$ cat config.mk
export PLATFORM = ihp-sg13g2
export DESIGN_NAME = io_mmap
export DESIGN_NICKNAME = d
export VERILOG_FILES = /design/src/rtl/io_pkg.sv /design/src/rtl/io_rx_fifo.sv /design/src/rtl/io_mmap.sv
export SDC_FILE = /design/constraint.sdc
export NUM_CORES = 1
export LEC_CHECK = 0
export ABC_AREA = 1
export BUFFER_PORTS_ARGS = -buffer_cell sg13g2_buf_2
export CORE_ASPECT_RATIO = 1.1
export CORE_MARGIN = 20
export CORE_UTILIZATION = 40
export CTS_CLUSTER_DIAMETER = 60
export DETAILED_ROUTE_END_ITERATION = 10
export HOLD_SLACK_MARGIN = 0.03
export PLACE_DENSITY = 0.73
export SLEW_MARGIN = 20
export SYNTH_ARGS = -nofsm -noshare
export SYNTH_HDL_FRONTEND = slang
export SYNTH_SLANG_ARGS = --single-unit
$ cat constraint.sdc
create_clock -name clk -period 2.4 [get_ports clk]
set_clock_uncertainty 0.1 [all_clocks]
set_input_delay 0.36 -clock clk [delete_from_list [all_inputs] [get_ports clk]]
set_output_delay 0.36 -clock clk [all_outputs]
set_load 0.02 [all_outputs]
$ cat src/rtl/io_pkg.sv
// Shared IO-space map: base nibble, register offsets and status bit layout.
// Pure definitions, no logic; also consumed by the memory-control decoder.
// No flow control here.
package io_pkg;

    localparam logic [3:0] IO_BASE_NIBBLE_DEF = 4'b1000;

    localparam logic [7:0] IO_OFF_STATUS  = 8'h00;
    localparam logic [7:0] IO_OFF_RX      = 8'h04;
    localparam logic [7:0] IO_OFF_TX      = 8'h08;
    localparam logic [7:0] IO_OFF_CYCLE   = 8'h10;
    localparam logic [7:0] IO_OFF_INSTR   = 8'h14;
    localparam logic [7:0] IO_OFF_CNT_RST = 8'h18;

    localparam int IO_STAT_TX_READY = 0;
    localparam int IO_STAT_RX_AVAIL = 1;

    typedef struct packed {
        logic [29:0] rsvd;
        logic        rx_avail;
        logic        tx_ready;
    } io_status_t;

    function automatic logic io_hit(input logic [31:0] adr, input logic [3:0] base);
        return adr[31:28] == base;
    endfunction

endpackage

$ cat src/rtl/io_rx_fifo.sv
// UART receive byte FIFO, DEPTH entries (power of 2), pointers wrap modulo depth.
// Latency: pushed byte visible at pop_dat the cycle after the push.
// Backpressure: push ignored when full, pop ignored when empty; push+pop both apply.
module io_rx_fifo #(
    parameter int DEPTH = 8
) (
    input  logic                       clk,
    input  logic                       rst,
    input  logic                       push,
    input  logic [7:0]                 push_dat,
    input  logic                       pop,
    output logic [7:0]                 pop_dat,
    output logic                       full,
    output logic                       empty,
    output logic [$clog2(DEPTH):0]     count
);

    localparam int AW = $clog2(DEPTH);
    localparam logic [AW:0] FULL_CNT = DEPTH[AW:0];

    logic [7:0]    mem [DEPTH];
    logic [AW-1:0] wr_ptr;
    logic [AW-1:0] rd_ptr;
    logic          do_push;
    logic          do_pop;

    assign full    = (count == FULL_CNT);
    assign empty   = (count == '0);
    assign do_push = push && !full;
    assign do_pop  = pop && !empty;
    assign pop_dat = mem[rd_ptr];

    always_ff @(posedge clk) begin
        if (do_push) begin
            mem[wr_ptr] <= push_dat;
        end
    end

    always_ff @(posedge clk) begin
        if (rst) begin
            wr_ptr <= '0;
            rd_ptr <= '0;
            count  <= '0;
        end else begin
            if (do_push) begin
                wr_ptr <= wr_ptr + 1'b1;
            end
            if (do_pop) begin
                rd_ptr <= rd_ptr + 1'b1;
            end
            case ({do_push, do_pop})
                2'b10:   count <= count + 1'b1;
                2'b01:   count <= count - 1'b1;
                default: count <= count;
            endcase
        end
    end

endmodule

$ cat src/rtl/io_mmap.sv
// Memory-mapped IO block: UART tx/rx registers plus cycle and retired-instruction counters.
// Latency: load data registered, valid the cycle after io_re; stores take effect next cycle.
// Backpressure: tx writes dropped while a byte is pending; rx held off when the buffer is full.
// Optional IO_RX_FIFO_EN: RX_FIFO_DEPTH-entry rx FIFO instead of a single holding byte.
module io_mmap
    import io_pkg::*;
#(
    parameter int         RX_FIFO_DEPTH  = 8,
    parameter logic [3:0] IO_BASE_NIBBLE = IO_BASE_NIBBLE_DEF
) (
    input  logic        clk,
    input  logic        rst,
    input  logic [31:0] io_adr,
    input  logic [31:0] io_wdata,
    input  logic [3:0]  io_wea,
    input  logic        io_re,
    input  logic        inst_commit,
    output logic [31:0] io_rdata,
    output logic [7:0]  uart_tx_data,
    output logic        uart_tx_valid,
    input  logic        uart_tx_ready,
    input  logic [7:0]  uart_rx_data,
    input  logic        uart_rx_valid,
    output logic        uart_rx_ready
);

    if (RX_FIFO_DEPTH < 2 || (RX_FIFO_DEPTH & (RX_FIFO_DEPTH - 1)) != 0) begin : g_bad_depth
        $error("io_mmap: RX_FIFO_DEPTH must be a power of 2 and at least 2");
    end

    logic        is_io;
    logic [7:0]  off;
    logic        io_wr;
    logic        io_rd;
    logic        tx_wr;
    logic        cnt_clr;
    logic        rx_rd;
    logic        rx_push;
    logic        rx_pop;
    logic        rx_full;
    logic        rx_avail;
    logic [7:0]  rx_dat;
    logic [31:0] cyc_cnt;
    logic [31:0] ins_cnt;
    logic [31:0] rd_mux;
    io_status_t  status;
    logic        unused_bits;

    assign is_io   = io_hit(io_adr, IO_BASE_NIBBLE);
    assign off     = io_adr[7:0];
    assign io_wr   = is_io && (|io_wea);
    assign io_rd   = is_io && io_re;
    assign tx_wr   = io_wr && (off == IO_OFF_TX);
    assign cnt_clr = io_wr && (off == IO_OFF_CNT_RST);
    assign rx_rd   = io_rd && (off == IO_OFF_RX);

    assign unused_bits = ^{io_adr[27:8], io_wdata[31:8]};

    // Ready depends on buffer state only, never on uart_rx_valid.
    assign uart_rx_ready = !rx_full;
    assign rx_push       = uart_rx_valid && uart_rx_ready;
    assign rx_pop        = rx_rd && rx_avail;

`ifdef IO_RX_FIFO_EN
    logic                           rx_empty;
    logic [7:0]                     rx_head;
    logic [$clog2(RX_FIFO_DEPTH):0] unused_rx_count;

    io_rx_fifo #(
        .DEPTH (RX_FIFO_DEPTH)
    ) u_rx_fifo (
        .clk      (clk),
        .rst      (rst),
        .push     (rx_push),
        .push_dat (uart_rx_data),
        .pop      (rx_pop),
        .pop_dat  (rx_head),
        .full     (rx_full),
        .empty    (rx_empty),
        .count    (unused_rx_count)
    );

    assign rx_avail = !rx_empty;
    assign rx_dat   = rx_head;
`else
    logic       rx_occ;
    logic [7:0] rx_hold;

    // Push needs an empty register and pop needs a full one, so they never coincide.
    always_ff @(posedge clk) begin
        if (rst) begin
            rx_occ  <= 1'b0;
            rx_hold <= 8'h00;
        end else if (rx_push) begin
            rx_occ  <= 1'b1;
            rx_hold <= uart_rx_data;
        end else if (rx_pop) begin
            rx_occ  <= 1'b0;
        end
    end

    assign rx_full  = rx_occ;
    assign rx_avail = rx_occ;
    assign rx_dat   = rx_hold;
`endif

    always_ff @(posedge clk) begin
        if (rst) begin
            uart_tx_valid <= 1'b0;
            uart_tx_data  <= 8'h00;
        end else if (uart_tx_valid) begin
            if (uart_tx_ready) begin
                uart_tx_valid <= 1'b0;
            end
        end else if (tx_wr) begin
            uart_tx_valid <= 1'b1;
            uart_tx_data  <= io_wdata[7:0];
        end
    end

    always_ff @(posedge clk) begin
        if (rst || cnt_clr) begin
            cyc_cnt <= 32'h0;
            ins_cnt <= 32'h0;
        end else begin
            cyc_cnt <= cyc_cnt + 32'd1;
            if (inst_commit) begin
                ins_cnt <= ins_cnt + 32'd1;
            end
        end
    end

    always_comb begin
        status          = '0;
        status.tx_ready = !uart_tx_valid;
        status.rx_avail = rx_avail;
    end

    always_comb begin
        rd_mux = 32'h0;
        if (is_io) begin
            case (off)
                IO_OFF_STATUS: rd_mux = status;
                IO_OFF_RX:     rd_mux = rx_avail ? {24'h0, rx_dat} : 32'h0;
                IO_OFF_CYCLE:  rd_mux = cyc_cnt;
                IO_OFF_INSTR:  rd_mux = ins_cnt;
                default:       rd_mux = 32'h0;
            endcase
        end
    end

    always_ff @(posedge clk) begin
        if (rst) begin
            io_rdata <= 32'h0;
        end else if (io_re) begin
            io_rdata <= rd_mux;
        end
    end

endmodule

# [Yosys cells after proc, flatten, opt, wreduce, memory -nomap -nowiden]
# Cells that the tools add are included.
# Widths: inputs -> output; s select.
[totals] reg_bits=114 latch_bits=0 mem_bits_rw=0 rom_bits=0 in_bits=82 output_inout_bits=42 wordCells=38 memories=0
[classes] addsub=2 multipliers=0 div_mod_pow=0 magnitude_cmp=0 eq_ne=6 n_shift=0 muxes=8 bitwise_logic=1 n_reduce_logical=14
[op_table] operator="$pmux 32 s4" count=1
[op_table] operator="$add 32x1->32 const B" count=2
[op_table] operator="$mux 32" count=1
[op_table] operator="$eq 8x5->1 const B" count=3
[op_table] operator="$eq 8x3->1 const B" count=1
[op_table] operator="$eq 8x4->1 const B" count=1
[op_table] operator="$logic_not 8->1" count=1
[op_table] operator="$mux 8" count=1
[op_table] operator="$logic_and 1x1->1" count=7
[op_table] operator="$mux 1" count=5
[op_table] operator="$eq 4x4->1 const B" count=1
[op_table] operator="$reduce_or 4->1" count=1
[op_table] operator="$logic_not 1->1" count=2
[op_table] operator="$reduce_and 2->1" count=1
[op_table] operator="$reduce_bool 2->1" count=1
[op_table] operator="$logic_or 1x1->1" count=1
[op_table] operator="$not 1->1" count=1

# [Depth between registers and ports, before layout]
# Gate-level depths: netlist (run 1).
[logic_depth] ltp_word=6 ltp_mapped=20 depth_no_buf=20

# [Least setup slack after synthesis (run 1)]
# OpenSTA, ideal clock, no wires.
[synth_path] kind="in2reg" startpoint="input inst_commit" endpoint="register ins_cnt[29]" setup_ns=0.122 arrival_time_ns=2.055 required_ns=2.178 path_slack_ns=0.123 stages=18 path_buffers=0 cell_sequence="inv_1 > nor2_1 > nand2_2 > nor3_2 > nand2_1 > nor2b_2 > nand2_1 > nor2_2 > nand3_1 > nor4_2 > nand3_1 > nor3_2 > nand4_1 > nor3_2 > nand3_1 > nand2_1 > nand2b_1 > nor2_1"
[synth_rtl] item="from (decl)" line_no="io_mmap.sv:17" rtl="input logic inst_commit,"
[synth_rtl] item="to (signal assigned)" line_no="io_mmap.sv:128" rtl="ins_cnt <= ins_cnt + 32'd1;"
[synth_rtl] item="to (decl)" line_no="io_mmap.sv:44" rtl="logic [31:0] ins_cnt;"

# [Worst setup path after layout (run 1)]
[layout_path] startpoint="register ins_cnt[2]" endpoint="register ins_cnt[29]"
[layout_between] elab_chain_cells=1
[layout_rtl] item="$add 32x1->32" line_no="io_mmap.sv:128"
# No other way between the ends.
# A chain may end at the register's enable or synchronous reset.

==> results of run 1 <==
[worst max-delay path, cell delays in order (launching register included)]
cell	delay [ns]
dfrbpq_2	0.19
nand3_1	0.12
nor2_2	0.09
nand2_2	0.07
nor3_2	0.12
nand2_2	0.08
nor2b_2	0.09
nand2_2	0.08
nor2_2	0.06
nand3_1	0.11
nor4_2	0.18
nand3_1	0.17
nor3_2	0.13
nand4_1	0.17
nor3_2	0.15
nand3_1	0.11
nand2_1	0.05
nand2b_1	0.05
nor2_1	0.05
[metal layers]
layer	up-vias	routed length, um	track usage, %
Metal5	-	0	0
Metal4	0	945	0.367
Metal3	103	7480	9.65
Metal2	2063	11000	18.1
Metal1	2716	-	-
[synth_stat cells (all sizes together)]
cell	number
nand3	14
nand2	77
nor4	9
tiehi	1
nor2b	15
a221oi	1
nor2	79
nor3	68
dfrbpq	114
and2	4
xnor2	1
buf	28
a21oi	53
o21ai	22
nand2b	26
a21o	4
and3	1
a22oi	31
inv	88
nand4	10
[worst max-delay path by stage]
stage / start / end / depth (start not counted)
2_1_floorplan: inst_commit / ins_cnt[29] / 18
3_3_place_gp: inst_commit / ins_cnt[29] / 19
3_5_place_dp: inst_commit / ins_cnt[29] / 19
4_1_cts: ins_cnt[1] / ins_cnt[29] / 18
5_1_grt: cyc_cnt[1] / cyc_cnt[30] / 21
6_report: ins_cnt[2] / ins_cnt[29] / 18
[through the flow]
stage / cell area [um2] / setup WS [ns]
detailed placement: 11800 / 0.00571
CTS: 13400 / 0.0919
global route: 13600 / -0.0927
floorplan: 10800 / 0.123
global placement: 11800 / 0.0860
finish: 13600 / 0.0976
[power by group through the flow]
stage | clock network (W) | registers [W] | logic, W
final | 0.00275 | 0.00260 | 0.000111
after global routing | 0.00288 | 0.00260 | 0.000127
after CTS | 0.00278 | 0.00260 | 0.000106
after detailed placement | 0 | 0.00262 | 0.000105
after global placement | 0 | 0.00262 | 0.000104
after floorplan | 0 | 0.00262 | 0.0000602
[kinds of logic after synthesis]
kind of cell    synth area share [%]
compound gates                  10.9
buf+inv                         6.83
simple gates                    26.1
flops                           55.9
other cells                   0.0727
xor+xnor                       0.145
[state kept, by name, indices dropped and copies added (netlist names)]
register / flops
ins_cnt: 32
cyc_cnt: 32
io_rdata: 32
uart_tx_data: 8
rx_dat: 8
uart_tx_valid: 1
rx_avail: 1
[cell type report]
type	instances	area, um2
Clock buffer	49	1500
Clock inverter	14	76.2
Fill cell	1380	10800
Inverter	88	479
Multi-Input combinational cell	415	3770
Sequential cell	114	5590
Tie cell	114	827
Timing Repair Buffer	160	1340
[timing repair]
| item | in CTS | in global routing |
|---|---|---|
| setup buffers | 0 | 15 |
| setup endpoints to repair | 0 | 12 |
| hold endpoints to repair | 0 | 0 |
| resized for setup | 0 | 14 |
==> summary by stage, run 1 <==
Drt
For this block, the initial DRC count from the detailed router was 191. Dividing the detail-routed wire length by the instance count gives 20.4 um. The routed via count divided by cell count is 5.12. The detailed router placed 4,882 vias in this run. The first detailed-routing pass ran for 4 iterations. Wires add up to 19.5 mm. In the routed design, unresolved DRC markers number 0.

The number of routed nets with antenna violations is 0.

Pwr
The sequential fraction of design power is 47.6%. Overall power consumption after layout is estimated at 0.00547 W. The clock power share is 50.4%. The static leakage is between 700 and 800 nW.

The total power divided by cell area is 402 nW/um2. Combinational cells account for 2.0% of the total power. The net switching power of the design is 0.000846 W. Net switching is between 10% and 20% of the power. The worst-case IR drop observed on VDD is 10,200 uV. Cell internal power was estimated by the tool at 0.00462 W.

Floorplan
The width of the chip is approximately 190 um. The total core area is 24,400 um2. The die is approximately 200 um tall.

The number of top-level pins is 124. The number of tap cells inserted is 0. Row generation in the floorplan step produced 43 rows. The die covers 39,200 um2. The initial core utilization is 40.9%.

Synth
After synthesis, flip-flops and latches occupy 55.9% of the total area. The number of register bits inferred by synthesis is 114. The post-synthesis instance area is roughly 10000 um2.

By area the synthesized netlist is led by dfrbpq_1 (56%), nor3_1 (5.6%), nor2_1 (5.5%). The number of distinct library cells after synthesis is 26. After technology mapping, the gate count stands at 646. The proportion of netlist area held by the largest area contributor is ~56%. The biggest area contributor in the post-synthesis netlist is dfrbpq_1. The count of synthesis-stage warnings from yosys is 1. Each instance of the synthesized netlist takes up on average 15.5 um2.

Outcome
The checks that failed: fanout limit. The run finished, with violations left.

Flow run
The number of maximum-capacitance constraint violations is 0.

CTS
After clock tree synthesis, the clock-pin slew on the worst setup and hold paths is approximately 0.020 ns. The number of hold buffers added after CTS was 0. For this design, the sink count on the clock tree is 114. The number of buffers between clock root and the deepest sink is 3. The H-tree was split into 5 levels. The source-to-sink clock delay at the later pin of the worst-skew pair is approximately 0.36 ns. TritonCTS built the clock tree. The number of clock buffers added by TritonCTS is 49.

The tree is rooted in a buf_8.

Setup path
The kind of critical path is reg2reg. Counting cells, the worst reg-to-reg path comes to 18. The end of the worst register-to-register path is ins_cnt[29]. Of all nets on the critical path, the largest fanout is 3. The startpoint identified for the worst register-to-register timing path is ins_cnt[2]. The nature of the critical path endpoint is a flop.

The endpoint arrival time on the critical path is 2.44 ns. The worst-case register-to-register setup slack is approximately 0.098 ns. The worst setup path is launched from a flop.

STA puts the critical path data required time at 2.54 ns.

Hold path
The worst hold path startpoint is rst. The worst min-delay path endpoint is io_rdata[27]. The type of the most critical hold path is in2reg. The worst hold path depth is 2.

Placed design
The instance count after placement with tap cells included is 876. During placement, the flow inserted port buffers numbering 79. The routability congestion estimate is 0.496.

After legalization and detailed placement, the total HPWL measured 14.6 mm.

Timing
In this run the tightest slew margin relative to its limit is 87.1%. Setup repair after global routing could not meet its margin everywhere. The transition at the pin with the smallest max-transition slack is 0.322 ns. Dividing the final minimum period by the clock period gives 95.9%.

The time the worst path needs with I/O delays and setup is 2.30 ns. The final number of max-transition violations is 0. The worst slack on hold paths is 0.0704 ns. The number of max-fanout violations in the final report is 1. The final setup violation count is 0.

The post-route setup TNS is 0 ns. The maximum achievable frequency is around 0.43 GHz. The hold violation count in the final report is 0.

Layout
The number of antenna diodes in the final layout is 0. The share of layout cells above drive strength 1 is 18.0%. Cells fill ~56% of the core in the end. After the flow finishes, the layout carries non-filler instances totaling 954. The final net count is 1,024. The synthesis-to-finish area growth is 36.1%. The top cell types in the final layout, fill and taps aside, are tiehi (114), dfrbpq_1 (111), inv_1 (102). The commonest non-fill, non-tap cell in the layout is tiehi.

Global routing
The global route total overflow is 0. The via count of the first global-routing pass is 4,858. Across every metal layer, demand over resource in global routing totals under 10%. Entering global routing, the biggest net connects 17 pins. The initial antenna violation count is 0. The first global-routing pass estimated 30.7 mm of wire.
Note: power is estimated with default switching activity, not from simulation.
==> run 2: changes to the inputs <==
--- a/config.mk
+++ b/config.mk
@@ -9,12 +9,13 @@
 export BUFFER_PORTS_ARGS = -buffer_cell sg13g2_buf_2
 export CORE_ASPECT_RATIO = 1.1
 export CORE_MARGIN = 20
-export CORE_UTILIZATION = 40
+export CORE_UTILIZATION = 50
 export CTS_CLUSTER_DIAMETER = 60
 export DETAILED_ROUTE_END_ITERATION = 10
 export HOLD_SLACK_MARGIN = 0.03
-export PLACE_DENSITY = 0.73
+export PLACE_DENSITY = 0.86
 export SLEW_MARGIN = 20
 export SYNTH_ARGS = -nofsm -noshare
 export SYNTH_HDL_FRONTEND = slang
+export SYNTH_HIERARCHICAL = 1
 export SYNTH_SLANG_ARGS = --single-unit
==> summary by stage, run 2 <==
Outcome
The run finished, with violations left. The checks that failed: fanout limit, setup timing.

CTS
The clock root buffer is buf_8. The CTS tree is built. The clock sink count is 114. Buffers inserted during clock tree synthesis total slightly below 50. The H-tree level count is 5.

After clock tree synthesis, the clock-pin slew on the worst setup and hold paths is 0.02 ns. In this run, post-CTS hold repair placed 0 buffers. The longest clock path from root to sink contains 3 buffers. The later pin in the worst-skew pair is clocked with a latency of 0.36 ns.

Floorplan
The die area is about 33,000 um2. For this floorplan the total number of well-tap instances is 0. The initial core utilization is 51.7%. The number of top-level pins is 124. The number of core rows is 38. The die outline height is 188 um. The total core area is 19,300 um2. The floorplan step set the die width to about 170 um.

Placed design
Once placement finished, the instance area stood at 11,800 um2. Once detailed placement completed, the half-perimeter wirelength came to 14.8 mm. At the end of routability-driven placement, the weighted congestion stood at 0.484. The instance count after placement with tap cells included is 872. In this run the tool buffered the top-level ports with 79 buffer cells.

Synth
The synthesized-area fraction occupied by and/or/nand/nor cells is 26.1%. The number of instances in the synthesized netlist is 646. The post-synthesis instance area is 9990 um2. The number of register bits inferred by synthesis is 114. During synthesis, Yosys emitted a total of 3 warnings. The xor-xnor portion of the synthesized cell area is 0.145%. Counting distinct cell types in the post-synthesis netlist gives 26.

The most common flop cell mapped by yosys is dfrbpq_1. Ranked by instance count, the synthesized netlist is headed by dfrbpq_1 (114), inv_1 (88), nor2_1 (76), nand2_1 (72), nor3_1 (62). The average footprint of a synthesized cell is 15.5 um2.

The area fraction in compound gates after synthesis is 10.9%. After synthesis, the largest family of logic cells by area is simple AND/OR/NAND/NOR gates. The synthesized design devotes to its leading area cell type 55.9% of total area.

The most instantiated library cell after synthesis is dfrbpq_1. The dominant cell type by area after synthesis is dfrbpq_1. After synthesis, the cell types taking the most area are dfrbpq_1 (56%), nor3_1 (5.6%), nor2_1 (5.5%). The share of synthesized area spent on multiplexers is 0%.

The register area share after synthesis is a little under three fifths.

Timing
The smallest clock period supported by the final layout is computed as 2.47 ns. The hold violation count in the final report is 0. In the post-route analysis, the smallest setup slack over all paths is -0.0715 ns.

Dividing the final minimum period by the clock period gives 103%. The maximum achievable frequency is 0.405 GHz. The final setup violation count is 3. Setup repair after global routing could not meet its margin everywhere. The final number of max-transition violations is 0. The number of max-fanout violations in the final report came to 1.

The transition at the pin with the smallest max-transition slack is 0.403 ns. The worst slack on hold paths is 0.0751 ns. Headroom to the max-slew limit came out at 83.9%.

Drt
After detailed routing, the number of vias per cell comes to about 5.4. The number of routed nets with antenna violations is 0. The total length of routed Metal3 wires is 7.87 mm. After detailed routing, the average wire length per cell comes to 21.7 um. In the routed design, unresolved DRC markers number 0. The routed layout has 5,296 vias. The total routed wire length on the Metal2 layer is around 12 mm. The first routing iteration left between 200 and 300 violations. The final layout contains routed wiring with a total length of 21.1 mm. The pre-antenna-repair detailed-routing pass consisted of 4 iterations. The Metal4 wirelength from detailed routing is 1.19 mm.

Setup path
The endpoint arrival time on the critical path is 2.62 ns. The worst setup path is launched from a flop. Walking the worst path, the cells encountered are nand2_2, nor2b_2, nand2_2, nor2b_2, nand3_1, nor2b_2, nand2_2, nor2b_2, nand3_1, nor3_2, nand4_1, buf_2, nor2b_2, nand3_1, nor2_2, nand3_1, buf_1, nor4_2, nand3_1, nand2_1, nor2_2.

The standard cell with the maximum stage delay on the critical path is dfrbpq_2. The worst setup path is captured at a flop. The biggest cell delay along the critical path is 0.18 ns. Along the worst path, the maximum fanout reaches 3. The data required time at the worst endpoint is about 2.6 ns. The worst setup path is of the reg2reg kind.

Layout
The number of standard cells in the final layout excluding fillers is 974. The library cell used most frequently in the layout, excluding fill and tap cells, is tiehi. Cells fill 71.5% of the core in the end.

The final net count is about 1,000. From synthesis to final layout, the design area changed by 38.1%. Leaving out fill and tap cells, the most frequent cells in the layout are tiehi (114), dfrbpq_1 (109), inv_1 (100). The share of layout cells above drive strength 1 is 19.1%.

The number of antenna diodes in the final layout is 0. The finished cells cover 13,800 um2. In the final layout, the registers with the most flip-flops are cyc_cnt (32), ins_cnt (32), io_rdata (32).

Hold path
The path class of the tightest hold or removal check is in2reg.

Global routing
The initial antenna violation count is 0. Across every metal layer, demand over resource in global routing totals 8.05%. After global routing the overflow that remains totals 0. The via count of the first global-routing pass is 4,942. Entering global routing, the biggest net connects 17 pins. The first global-routing pass estimated 30.9 mm of wire.

Pwr
In this run the static leakage power is 446 nW. The worst-case IR drop observed on VDD is 6290 uV. For this design the ratio of total power to cell area is 397 nW/um2. The power after layout is 0.00547 W.

Flow run
Across the run, the number of max-cap violations was 0.
==> run 2: cell counts after synthesis <==
No cell type changed its count.
==> run 2: critical path, delay by kind of cell, from the launching register on <==
family | cells | cell delay [ns]
simple gates | 19 | 1.81
buf+inv | 2 | 0.23
flops | 1 | 0.18
==> run 2: layout make-up <==
cell class	instances	area, um2
tie cells	114	827
multi-input cells	415	3810
fillers	824	5510
flip-flops and latches	114	5590
repair buffers	180	1500
clock inverters	14	76.2
inverters	88	483
clock buffers	49	1500
==> run 2: routing by layer <==
metal	up-vias	GRT usage [%]	part of all wire, %
Metal1	2768	-	-
Metal2	2334	21.9	57
Metal3	194	11.5	37
Metal4	0	0.0408	5.7
Metal5	-	0	0
==> run 2: cell families (layout without fill, tap and decap cells) <==
kind of cell / count (synthesis) / after routing
AND/OR/NAND/NOR: 303 / 303
XOR/XNOR: 1 / 1
other: 1 / 114
AO/OA/AOI/OAI: 111 / 111
flip-flops: 114 / 114
buffers and inverters: 116 / 331
==> run 2: path summary, 6_finish.rpt <==
| path | startpoint | endpoint | slack (ns) | cells after the start |
|---|---|---|---|---|
| hold / removal | rst | io_rdata[1] | 0.08 | 2 |
| setup reg to reg | cyc_cnt[0] | cyc_cnt[30] | -0.07 | 21 |
| setup / recovery | cyc_cnt[0] | cyc_cnt[30] | -0.07 | 21 |
| hold reg to reg | uart_tx_data[1] | uart_tx_data[1] | 0.18 | 2 |
==> run 2: what timing repair did <==
| action | CTS | global route |
|---|---|---|
| setup buffers | 0 | 41 |
| endpoints found under the setup margin | 0 | 14 |
| resized for setup | 0 | 28 |
==> run 2: where the power goes <==
| group | switching (W) | internal (W) | total (W) |
|---|---|---|---|
| Sequential | 0.00000562 | 0.00260 | 0.00260 |
| Combinational | 0.0000778 | 0.0000359 | 0.000114 |
| Clock | 0.000764 | 0.00199 | 0.00275 |
==> run 2: per-stage QoR <==
| stage | setup TNS (ns) | worst slack (ns) |
|---|---|---|
| 2_1_floorplan | 0 | 0.123 |
| 3_3_place_gp | 0 | 0.0816 |
| 3_5_place_dp | -0.00894 | -0.00894 |
| 4_1_cts | 0 | 0.0386 |
| 5_1_grt | -2.35 | -0.261 |
| 6_report | -0.158 | -0.0715 |
==> run 3: changes to the inputs <==
--- a/config.mk
+++ b/config.mk
@@ -12,7 +12,7 @@
 export CORE_UTILIZATION = 50
 export CTS_CLUSTER_DIAMETER = 60
 export DETAILED_ROUTE_END_ITERATION = 10
-export HOLD_SLACK_MARGIN = 0.03
+export HOLD_SLACK_MARGIN = 0.08
 export PLACE_DENSITY = 0.86
 export SLEW_MARGIN = 20
 export SYNTH_ARGS = -nofsm -noshare
==> summary by stage, run 3 (synthesized netlist as in run 2, its figures left out) <==
Outcome
The run finished, with violations left. The final reports fail on fanout limit, setup timing.

Layout
The synthesis-to-finish area growth is 38.3%. In the final layout, the registers with the most flip-flops are cyc_cnt (32), ins_cnt (32), io_rdata (32). The final net count is approximately 1,000. The number of inserted diodes is 0.

The fill cell total of the finished layout is 822. Once layout is complete, the cells apart from fillers number 975. Leaving out fill and tap cells, the most frequent cell in the layout is tiehi. The final non-filler cell area is 13,800 um2. In the layout the commonest cells are tiehi (114), dfrbpq_1 (109), inv_1 (100). The share of layout cells above drive strength 1 is 19.1%.

Timing
Setup repair after global routing could not meet its margin everywhere. The maximum achievable frequency is approximately 0.40 GHz. The final number of max-transition violations is 0. The worst slack on hold paths is between 0.1 and 0.15 ns. After layout, the worst path uses 103% of the clock period.

For the finished layout, the period the worst path requires is between 2 and 2.5 ns. Setup violations remaining at the end of the flow were counted as 3. The hold violation count in the final report is 0. The number of max-fanout violations in the final report is 1. The transition at the pin with the smallest max-transition slack is 0.396 ns. After layout, the worst setup slack is -0.0720 ns. The normalized max-slew margin is between 80% and 90%.

Global routing
The via count of the first global-routing pass is ~5,000. After global routing the overflow that remains totals 0. The global-route wire length before repair is ~31 mm. The initial antenna violation count is 0.

The pin count of the biggest net entering global routing is 17. The total global routing track utilization is under 10%.

Pwr
The design draws 0.00547 W. IR analysis of the VDD net gives a maximum drop of between 6000 and 7000 uV. The static leakage is 446 nW. The share of total power dissipated in sequential elements is 47.6%. Power spread over the standard cell area amounts to roughly 400 nW/um2. The net switching share of the total power is 15.5%.

Combinational logic burns 2.1% of the power. For this design the total switching power over the nets is approximately 0.00085 W. The total internal power is 0.00462 W.

The clock power share is 50.3%.

Drt
The routed via count divided by cell count is about 5.4. The routed design uses 7.86 mm of Metal3 wire. Dividing the detail-routed wire length by the instance count gives 21.6 um. The routed wire length is 21.1 mm.

The total routed wire length on the Metal2 layer is ~12 mm. The DRC violation count after routing is 0. The detailed-route via count is 5,296.

The violation count after the first detailed-routing iteration is approximately 250. The Metal4 wirelength from detailed routing is between 1 and 1.5 mm. The count of nets left with antenna violations once routing finished came out at 0.

The iteration count of the initial detailed-routing pass is 4.

Flow run
The tool flagged a number of max-cap violations equal to 0.

CTS
The clock transition time at the flip-flop clock pins of the worst setup and hold paths is 0.02 ns. The H-tree was split into 5 levels. The clock sink count is 114. In this run the clock root is driven by a buf_8. The source-to-sink clock delay at the later pin of the worst-skew pair is 0.36 ns. The CTS tree is built. No sink is reached through more buffers than the 3 on the longest clock path.

Clock tree synthesis inserted a total of 49 buffers.

Setup path
STA classifies the critical path endpoint as a flop. At the worst endpoint, the required time is about 2.6 ns. The worst register-to-register path ends at cyc_cnt[30]. The highest net fanout along the worst path is 3. STA puts the critical path data arrival time at approximately 2.6 ns. STA classifies the critical path startpoint as a flop. The critical path ends at cyc_cnt[30].

The worst setup path is of the reg2reg kind. For the worst flop-to-flop path, the logic depth is 21. The startpoint identified for the worst register-to-register timing path is cyc_cnt[0].

The worst setup path startpoint is cyc_cnt[0]. The setup check on the worst reg-to-reg path leaves a slack of -0.07 ns.

Placed design
The routability congestion estimate is a little under 0.5. The number of placed instances, taps included, is 872. The count of buffers from port buffering is 79. Summed over all nets, the half-perimeter wirelength after detailed placement is 14.8 mm. The worst-case setup slack after placement is -0.00894 ns. Summing all placed instances gives a cell area of between 10,000 and 15,000 um2.

Floorplan
The die outline height is 188 um. The initial utilization of the core area, before any placement, comes to 51.7%. The die covers between 30,000 and 40,000 um2. The width of the chip is 175 um. The number of tap cells inserted is 0. The number of core rows is 38. The total core area is 19,300 um2.

124 I/O pins were placed.

Hold path
The type of the most critical hold path is in2reg.
-- run 3: critical path, cell delays in order, from the launching register on --
cell and delay [ns]:
dfrbpq_2 0.18, nand2_2 0.06, nor2b_2 0.07, nand2_2 0.06
nor2b_2 0.07, nand3_1 0.15, nor2b_2 0.10, nand2_2 0.07
nor2b_2 0.07, nand3_1 0.15, nor3_2 0.13, nand4_1 0.11
buf_2 0.12, nor2b_2 0.06, nand3_1 0.12, nor2_2 0.11
nand3_1 0.15, buf_1 0.11, nor4_2 0.15, nand3_1 0.11
nand2_1 0.05, nor2_2 0.03
-- run 3: repair_timing --
action	4_1_cts	5_1_grt
endpoints found under the setup margin	0	14
hold buffers	1	0
gates resized for setup	0	28
endpoints found under the hold margin	3	0
setup buffers	0	41
-- run 3: worst min-delay path by stage --
| stage | start | end | slack [ns] | cells past startpoint |
|---|---|---|---|---|
| global route | io_wdata[0] | uart_tx_data[0] | 0.08 | 3 |
| CTS | uart_tx_ready | uart_tx_valid | 0.09 | 3 |
| finish | uart_tx_ready | uart_tx_valid | 0.11 | 3 |
| global placement | uart_tx_data[4] | uart_tx_data[4] | 0.17 | 2 |
| detailed placement | uart_tx_data[6] | uart_tx_data[6] | 0.18 | 2 |
| floorplan | rx_dat[7] | rx_dat[7] | 0.17 | 2 |
-- run 3: layer usage --
metal | GRT usage (%) | up-vias | share of wire (%)
Metal3 | 11.5 | 192 | 37
Metal4 | 0.0408 | 0 | 5.4
Metal1 | - | 2771 | -
Metal5 | 0 | - | 0
Metal2 | 21.9 | 2333 | 57
-- run 3: area by class of cell --
class                           count  area, um2  area share [%]
Multi-Input combinational cell    415       3810            27.6
Inverter                           88        483            3.49
Timing Repair Buffer              181       1520            11.0
Sequential cell                   114       5590            40.5
Tie cell                          114        827            5.99
Clock buffer                       49       1500            10.9
Clock inverter                     14       76.2           0.552
-- run 3: power by group through the flow --
| stage | Sequential [W] | Clock (W) | Combinational (W) |
|---|---|---|---|
| global placement | 0.00262 | 0 | 0.000103 |
| global route | 0.00260 | 0.00287 | 0.000130 |
| detailed placement | 0.00262 | 0 | 0.000105 |
| floorplan | 0.00262 | 0 | 0.0000602 |
| finish | 0.00260 | 0.00275 | 0.000115 |
| CTS | 0.00260 | 0.00277 | 0.000107 |
-- run 3: per-stage QoR --
| stage | utilization (%) | TNS [ns] |
|---|---|---|
| global placement | 61.2 | 0 |
| floorplan | - | 0 |
| finish | 71.5 | -0.166 |
| detailed placement | 61.2 | -0.00894 |
| CTS | 69.5 | 0 |
| global route | 71.5 | -2.35 |
